`src/rtl/camera_ray_generator.sv`:
```
// camera_ray_generator
//   Frame-level ray source feeding pipelined_normalization. A start pulse
//   begins a raster walk (x fastest) over an IMG_W x IMG_H grid. For each pixel
//   the block emits one un-normalized fixed-point camera ray direction plus a
//   sequential tag, using a valid/ready handshake.
//
//   Optional feature: define RAYGEN_STATS_EN to add the stall_cycles port.
//
// Ports
//   clk          in   1         clock; all state changes on the rising edge
//   reset        in   1         asynchronous, active-high; clears all state
//   start        in   1         one-cycle pulse; begins a frame when idle
//   ready_in     in   1         downstream accepts a ray this cycle
//   dir_x        out  WIDTH     signed Q-format x direction
//   dir_y        out  WIDTH     signed Q-format y direction
//   dir_z        out  WIDTH     signed Q-format z direction (-FOCAL)
//   tag_out      out  TAG_SIZE  ray sequence tag
//   valid_out    out  1         dir_* / tag_out hold a ray
//   busy         out  1         frame in progress
//   frame_done   out  1         one-cycle pulse after the last ray is accepted
//   stall_cycles out  32        (RAYGEN_STATS_EN only) saturating count of
//                               cycles with valid_out & !ready_in

`ifndef WIDTH
`define WIDTH 32
`endif
`ifndef Q_BITS
`define Q_BITS 16
`endif
`ifndef TAG_SIZE
`define TAG_SIZE 8
`endif

module camera_ray_generator #(
  parameter int WIDTH    = `WIDTH,
  parameter int Q_BITS   = `Q_BITS,
  parameter int TAG_SIZE = `TAG_SIZE,
  parameter int IMG_W    = 640,
  parameter int IMG_H    = 480,
  parameter int PIX_STEP = 256,
  parameter int FOCAL    = 65536
) (
  input  logic                    clk,
  input  logic                    reset,
  input  logic                    start,
  input  logic                    ready_in,
  output logic signed [WIDTH-1:0] dir_x,
  output logic signed [WIDTH-1:0] dir_y,
  output logic signed [WIDTH-1:0] dir_z,
  output logic [TAG_SIZE-1:0]     tag_out,
  output logic                    valid_out,
  output logic                    busy,
  output logic                    frame_done
`ifdef RAYGEN_STATS_EN
  ,
  output logic [31:0]             stall_cycles
`endif
);

  localparam int PX_W = (IMG_W > 1) ? $clog2(IMG_W) : 1;
  localparam int PY_W = (IMG_H > 1) ? $clog2(IMG_H) : 1;
  localparam logic signed [WIDTH-1:0] DIR_Z = WIDTH'(-FOCAL);

  if (Q_BITS < 0 || Q_BITS >= WIDTH || WIDTH > 64 || IMG_W < 2 || IMG_H < 2) begin : g_bad_params
    $error("camera_ray_generator: illegal parameter combination");
  end

  typedef enum logic {
    IDLE = 1'b0,
    RUN  = 1'b1
  } state_t;

  state_t state_q, state_d;

  logic [PX_W-1:0]     px_p0;
  logic [PY_W-1:0]     py_p0;
  logic [TAG_SIZE-1:0] tag_p0;
  logic                all_loaded_p0;

  logic signed [WIDTH-1:0] dir_x_p1, dir_y_p1, dir_z_p1;
  logic [TAG_SIZE-1:0]     tag_p1;
  logic                    vld_p1;
  logic                    last_p1;
  logic                    frame_done_q;

  logic start_acc, accept, last_acc, load, px_last, py_last;

  // Direction arithmetic is done at 64 bits and then truncated to WIDTH;
  // the parameters are expected to fit, so no saturation is applied.
  function automatic logic signed [WIDTH-1:0] calc_dir_x(input logic [PX_W-1:0] px);
    logic signed [63:0] lin;
    logic signed [63:0] prod;
    lin  = 64'sd2 * $signed(64'(px)) + 64'sd1 - 64'(IMG_W);
    prod = lin * 64'(PIX_STEP);
    return prod[WIDTH-1:0];
  endfunction

  function automatic logic signed [WIDTH-1:0] calc_dir_y(input logic [PY_W-1:0] py);
    logic signed [63:0] lin;
    logic signed [63:0] prod;
    lin  = 64'(IMG_H) - 64'sd1 - 64'sd2 * $signed(64'(py));
    prod = lin * 64'(PIX_STEP);
    return prod[WIDTH-1:0];
  endfunction

  assign start_acc = (state_q == IDLE) && start;
  assign accept    = vld_p1 && ready_in;
  assign last_acc  = accept && last_p1;
  assign px_last   = (px_p0 == PX_W'(IMG_W - 1));
  assign py_last   = (py_p0 == PY_W'(IMG_H - 1));
  // all_loaded_p0 stops further loads once the final pixel has entered the
  // output register, while that ray may still be waiting for acceptance.
  assign load      = (state_q == RUN) && (!vld_p1 || ready_in) && !all_loaded_p0;

  always_ff @(posedge clk or posedge reset) begin
    if (reset) state_q <= IDLE;
    else       state_q <= state_d;
  end

  always_comb begin
    state_d = state_q;
    case (state_q)
      IDLE:    if (start)    state_d = RUN;
      RUN:     if (last_acc) state_d = IDLE;
      default: state_d = IDLE;
    endcase
  end

  always_comb begin
    busy = (state_q == RUN);
  end

  // ---- stage p0: pixel counters and tag ----
  always_ff @(posedge clk or posedge reset) begin
    if (reset) begin
      px_p0         <= '0;
      py_p0         <= '0;
      tag_p0        <= '0;
      all_loaded_p0 <= 1'b0;
    end else if (start_acc) begin
      px_p0         <= '0;
      py_p0         <= '0;
      tag_p0        <= '0;
      all_loaded_p0 <= 1'b0;
    end else if (load) begin
      tag_p0 <= tag_p0 + 1'b1;
      if (px_last) begin
        px_p0 <= '0;
        if (py_last) all_loaded_p0 <= 1'b1;
        else         py_p0 <= py_p0 + 1'b1;
      end else begin
        px_p0 <= px_p0 + 1'b1;
      end
    end
  end

  // ---- stage p1: output register ----
  always_ff @(posedge clk or posedge reset) begin
    if (reset) begin
      dir_x_p1 <= '0;
      dir_y_p1 <= '0;
      dir_z_p1 <= '0;
      tag_p1   <= '0;
      vld_p1   <= 1'b0;
      last_p1  <= 1'b0;
    end else if (load) begin
      dir_x_p1 <= calc_dir_x(px_p0);
      dir_y_p1 <= calc_dir_y(py_p0);
      dir_z_p1 <= DIR_Z;
      tag_p1   <= tag_p0;
      vld_p1   <= 1'b1;
      last_p1  <= px_last && py_last;
    end else if (accept) begin
      vld_p1  <= 1'b0;
      last_p1 <= 1'b0;
    end
  end

  always_ff @(posedge clk or posedge reset) begin
    if (reset) frame_done_q <= 1'b0;
    else       frame_done_q <= last_acc;
  end

`ifdef RAYGEN_STATS_EN
  always_ff @(posedge clk or posedge reset) begin
    if (reset) begin
      stall_cycles <= '0;
    end else if (start_acc) begin
      stall_cycles <= '0;
    end else if (vld_p1 && !ready_in && (stall_cycles != 32'hFFFF_FFFF)) begin
      stall_cycles <= stall_cycles + 32'd1;
    end
  end
`endif

  assign dir_x      = dir_x_p1;
  assign dir_y      = dir_y_p1;
  assign dir_z      = dir_z_p1;
  assign tag_out    = tag_p1;
  assign valid_out  = vld_p1;
  assign frame_done = frame_done_q;

endmodule

```
`config.mk`:
```
export PLATFORM = ihp-sg13g2
export DESIGN_NAME = camera_ray_generator
export DESIGN_NICKNAME = d
export VERILOG_FILES = /design/src/rtl/camera_ray_generator.sv
export SDC_FILE = /design/constraint.sdc
export NUM_CORES = 1
export LEC_CHECK = 0
export ABC_AREA = 1
export CAP_MARGIN = 10
export CORE_UTILIZATION = 55
export CTS_BUF_LIST = sg13g2_buf_2 sg13g2_buf_4 sg13g2_buf_8
export DETAILED_ROUTE_END_ITERATION = 6
export DONT_BUFFER_PORTS = 1
export PLACE_DENSITY = 0.77
export SETUP_SLACK_MARGIN = 0.5
export SLEW_MARGIN = 10
export SYNTH_ARGS = -nofsm -noshare
export SYNTH_HDL_FRONTEND = slang
export SYNTH_SLANG_ARGS = --single-unit
```
`constraint.sdc`:
```
create_clock -name clk -period 1.34 [get_ports clk]
set_input_delay 0.134 -clock clk [delete_from_list [all_inputs] [get_ports clk]]
set_output_delay 0.134 -clock clk [all_outputs]
set_load 0.01 [all_outputs]
```
# ---- Word level (Yosys, flattened, before mapping)
# Cells that the tools add are included.
dict set report word_totals {
  register_bits 89
  in_bits 4
  out_inout_bits 107
  word_cells 56
}
dict set report op_classes {
  n_addsub 6
  eq_ne 3
  n_mux 19
  bitwise_logic 1
  reduce_logical 15
}
# op count
set ops {}
lappend ops {{$mux W9} 4}
lappend ops {{$mux W10} 3}
lappend ops {{$mux W8} 2}
lappend ops {{$sub A12 B10 Y13 const B} 1}
lappend ops {{$add A11 B1 Y12 const B} 1}
lappend ops {{$sub A9 B10 Y11 const A} 1}
lappend ops {{$add A10 B1 Y10 const B} 1}
lappend ops {{$eq A10 B10 Y1 const B} 1}
lappend ops {{$add A9 B1 Y9 const B} 1}
lappend ops {{$eq A9 B9 Y1 const B} 1}
lappend ops {{$mux W1} 9}
lappend ops {{$add A8 B1 Y8 const B} 1}
lappend ops {{$reduce_bool A2 Y1} 4}
lappend ops {{$logic_and A1 B1 Y1} 6}
lappend ops {{$reduce_and A3 Y1} 2}
lappend ops {{$logic_not A1 Y1} 2}
lappend ops {{$ne A2 B2 Y1 const B} 1}
lappend ops {{$pmux W1 S2} 1}
lappend ops {{$logic_or A1 B1 Y1} 1}
lappend ops {{$not A1 Y1} 1}

# ---- Depth between registers and ports, before layout
dict set report depth {
  word_depth 6
  depth_mapped 9
  ltp_nobuf 9
}

# ---- Worst setup path after synthesis
# OpenSTA, ideal clock, no wires.
dict set report synth_timing {
  path_type {register to register}
  from {register py_p0[0]}
  to {register py_p0[1]}
  arrival_ps 869
  required_time_ps 1221
  path_slack_ps 352
  stages_incl_launch_ff 9
  n_path_buf 0
  path_cell_list {dfrbpq_1 nand3_1 nor2b_2 nand2_2 nor2b_2 nand2b_2 nand2_2 nand2_1 nand2_1}
}
dict set report synth_between {
  elab_chain_len 5
  word_cells_on_any_way 8
}
# element line
set synth_rtl {}
lappend synth_rtl {{start, declared} 76} ;# logic [PY_W-1:0] py_p0;
lappend synth_rtl {{start signal, assigned} 150} ;# else py_p0 <= py_p0 + 1'b1;
lappend synth_rtl {{$add A9 B1 Y9} 150}
lappend synth_rtl {{$mux W9} 149} ;# if (py_last) all_loaded_p0 <= 1'b1;
lappend synth_rtl {{$mux W9} 147} ;# if (px_last) begin
lappend synth_rtl {{$mux W9} 145} ;# end else if (load) begin
lappend synth_rtl {{$mux W9} 140} ;# end else if (start_acc) begin
# Parallel ways exist; a longest one is shown, timed or not. The select of a mux whose other input is x is not followed.
# A chain may end at the register's enable or synchronous reset.

# ---- Final worst setup path
dict set report layout_timing {
  from {register vld_p1 (netlist: valid_out)}
  to {register px_p0[2]}
}
dict set report layout_between {
  elab_chain_len 5
}
# element line
set layout_rtl {}
lappend layout_rtl {{start, declared} 82} ;# logic vld_p1;
lappend layout_rtl {{start signal, assigned} 164} ;# vld_p1 <= 1'b0;
lappend layout_rtl {{start signal, assigned} 171} ;# vld_p1 <= 1'b1;
lappend layout_rtl {{start signal, assigned} 174} ;# vld_p1 <= 1'b0;
lappend layout_rtl {{$logic_not A1 Y1} 113} ;# assign load = (state_q == RUN) && (!vld_p1 || ready_in) && !all_loaded_p0;
lappend layout_rtl {{$logic_or A1 B1 Y1} 113}
lappend layout_rtl {{$logic_and A1 B1 Y1 (2 in a row)} 113}
lappend layout_rtl {{$reduce_bool A2 Y1 (no source line)} -}
lappend layout_rtl {{end signal, assigned} 152} ;# px_p0 <= px_p0 + 1'b1;
lappend layout_rtl {{end, declared} 75} ;# logic [PX_W-1:0] px_p0;
# No other way between the ends.

==> results.yml <==
outcome:
  status: "finished with violations"
  violations: "fanout limit"
detailed_routing:
  viasPerCell: 5.60
  wl_metal3_um: 4090
  drtPass1Iterations: 4
  detail_route.wirelength_um: 10900
  first_iter_violations: 130
  dr_wl_metal4_um: 466
  vias: 2459
  wl_metal2_um: 6350
  wl_per_cell_um: 24.9
  drtAntennaViolNets: 0
  post-route-drc-count: 0
grt:
  grt_use_total: 0.0794
  grt_max_degree: 17
  antenna_found_initial: 0
  grt-ovfl-total: 0
  grt_pass1_vias: 2452
  grt_pass1_wl_um: 16200
clocking:
  cts_root_buffer: "buf_4"
  clockBufferDepth: 2
  clock_latency_ps: 330
  cts_made_buffers: 17
  cts_max_level: 4
  cts_tree: "built"
  cts_num_sinks: 62
  path_clk_slew_ps: 30
finish:
  num-fill-cells: 415
  fin_nets: 430
  area_growth_pct: 25.1
  utilization: 0.712
  drive_above_1_share: 0.342
  n_antenna_cell: 0
placed_design:
  place_congestion: 0.530
  post-place-ws_ps: 128
  port_buffers: 0
  hpwl_um: 7000
sta:
  skew_ps: 5.29
  min_period_ps: 1120
  tightest_slew_ps: 264
  slew_violations: 0
  final.setup.worst_slack_ps: 216
  rsz0062_at_grt: "yes"
  fmax_ghz: 0.890
  holdWs_ps: 53.5
  tns_ps: 0
  slew_headroom: 0.895
  hold_violations: 0
  fin_crit_sh: 0.839
  setup_viol: 0
  fanout_violations: 1
run:
  max_cap_violations: 0
power_and_ir_drop:
  p_per_area_nw_per_um2: 866
  p_int_w: 0.00474
  netSwitchingPower_w: 0.00137
  p_seq_frac: 0.561
  p_leak_nw: 240
  power_w: 0.00611
  swShare: 0.224
  p_clk_frac: 0.269
  ir_drop_mv: 8.90
  share_comb_of_total_power: 0.170
floorplan:
  die_width_um: 136
  fp.dieArea_um2: 18600
  io_pins: 111
  coreArea_um2: 9910
  start_util: 0.570
  fp.dieH_um: 136
  taps: 0
  rows: 26
worst_setup_path:
  r2r_start: "valid_out"
  start_kind: "flip-flop"
  slowest_stage: "dfrbpq_2"
  ff2ff_path_depth: 12
  critPathTopFamily: "buffers and inverters"
  end_kind: "flip-flop"
  crit_top_cell: "nor2_2"
  cp_num_buf_inv: 6
  critPathKind: "reg -> reg"
  rrSetupSlack_ps: 220
  cp.required_ps: 1550
  cp_cell_sequence: "inv_4 -> nor2_2 -> nor2_2 -> buf_8 -> buf_8 -> buf_16 -> nand2_2 -> inv_2 -> nand2_2 -> nor2_2 -> buf_1 -> nor3_2"
  arrival_ps: 1330
  cp_slowest_stage_delay_ps: 220
  worstPathMaxFanout: 7
  reg2reg_to: "px_p0[2]"
logic_synthesis:
  ys_seq_elements: 62
  ys_types: 28
  synthCells: 379
  syn_area_um2: 5640
  synth_top_area_frac: 0.538
  synth.avg_cell_area_um2: 14.9
  seq_area_frac_synth: 0.538
  netlist.top_cell.by_area: "dfrbpq_1"
  synth_area_leaders: "dfrbpq_1 54%, buf_1 10%, nor2_1 5.5%, a21oi_1 4.7%, nand2_1 4.5%"
  synth_warnings: 1
hold_path:
  hold_path_class: "in -> reg"
  worstHoldPathCells: 4
  hold_end: "last_p1"
  hp-start: "ready_in"
## cell usage after synthesis, drive strengths merged
master	count
nand3	16
o21ai	16
and2	1
tielo	1
inv	38
buf	83
dfrbpq	62
a21o	6
mux2	4
nor3	21
nor2	48
xnor2	4
nand2b	2
nand2	38
nor2b	6
and3	1
nand4	1
xor2	1
nand3b	1
a21oi	29
## worst max path at each step
stage / end / start / slack, ps / depth (start not counted)
5_1_grt: px_p0[2] / valid_out / 150 / 12
3_5_place_dp: tag_p0[7] / busy / 130 / 7
6_report: px_p0[2] / valid_out / 220 / 12
4_1_cts: tag_p0[7] / busy / 290 / 9
3_3_place_gp: tag_p0[7] / busy / 160 / 7
2_1_floorplan: py_p0[2] / py_p0[1] / 390 / 8
## cells by family (layout without fill, tap and decap cells)
logic type,count (synthesis),after routing,share of synthesized area
AO/OA/AOI/OAI,51,51,0.0859
flip-flops,62,62,0.538
other,1,32,0.00129
buffers and inverters,121,150,0.150
AND/OR/NAND/NOR,135,135,0.199
XOR/XNOR,5,5,0.0129
multiplexers,4,4,0.0129
## power by group through the flow
stage,Clock (W),Sequential [W],Combinational (W)
after floorplan,0,0.00333,0.000521
after global placement,0,0.00342,0.000586
after detailed placement,0,0.00344,0.000604
after CTS,0.00166,0.00344,0.000867
after global routing,0.00174,0.00348,0.00113
final,0.00165,0.00343,0.00104
## repair_timing
item	CTS	global route
endpoints found under the setup margin	92	91
setup buffers	36	10
pin swaps	15	18
hold endpoints to repair	9	3
gates resized for setup	82	30
hold buffers	1	1
## per-stage QoR
stage	cells	instance area, µm²
after floorplan	410	5930
after global placement	359	5530
after detailed placement	359	5530
after CTS	428	6730
after global routing	439	7060
final	439	7060
## area by class of cell
type	count	area [µm²]	share of cell area
clock inverters	2	10.9	0.00154
multi-input cells	195	1960	0.277
tie cells	32	232	0.0329
clock buffers	30	510	0.0722
flip-flops and latches	62	3070	0.435
inverters	38	240	0.0339
repair buffers	80	1040	0.147
## tightest hold or removal path: stages
cell and delay [ps]:
nor2_2 30, buf_1 60, a21oi_1 50, o21ai_1 70
## flip-flops by register name (all words and copies together), names as in the netlist
register / flops
valid_out: 1
tag_p0: 8
all_loaded_p0: 1
dir_y: 10
last_p1: 1
dir_x: 12
px_p0: 10
py_p0: 9
frame_done: 1
tag_out: 8
busy: 1
## routing by layer
| metal | track usage | part of all wire |
|---|---|---|
| Metal2 | 0.213 | 0.58 |
| Metal3 | 0.114 | 0.37 |
| Metal4 | 0.00305 | 0.043 |
| Metal5 | 0 | 0.00073 |
## cells in the final DEF, fill, tap and decap left out
master,count
nor2_2,21
dfrbpq_1,44
buf_4,3
xnor2_1,4
nor2b_1,2
buf_1,45
inv_4,3
and3_1,1
inv_1,28
a21oi_2,6
dfrbpq_2,18
dlygate4sd3_1,2
nor2b_2,4
o21ai_1,16
nor3_2,8
nor2_1,27
nand2b_1,1
nor3_1,13
nand2_2,17
tielo,32
xor2_1,1
nand3_1,16
a21o_1,6
mux2_1,4
buf_8,29
buf_16,5
a21oi_1,23
inv_2,9
nand2b_2,1
nand3b_1,1
and2_1,1
nand2_1,21
buf_2,26
nand4_1,1
Power figures use the tool's default switching activity.
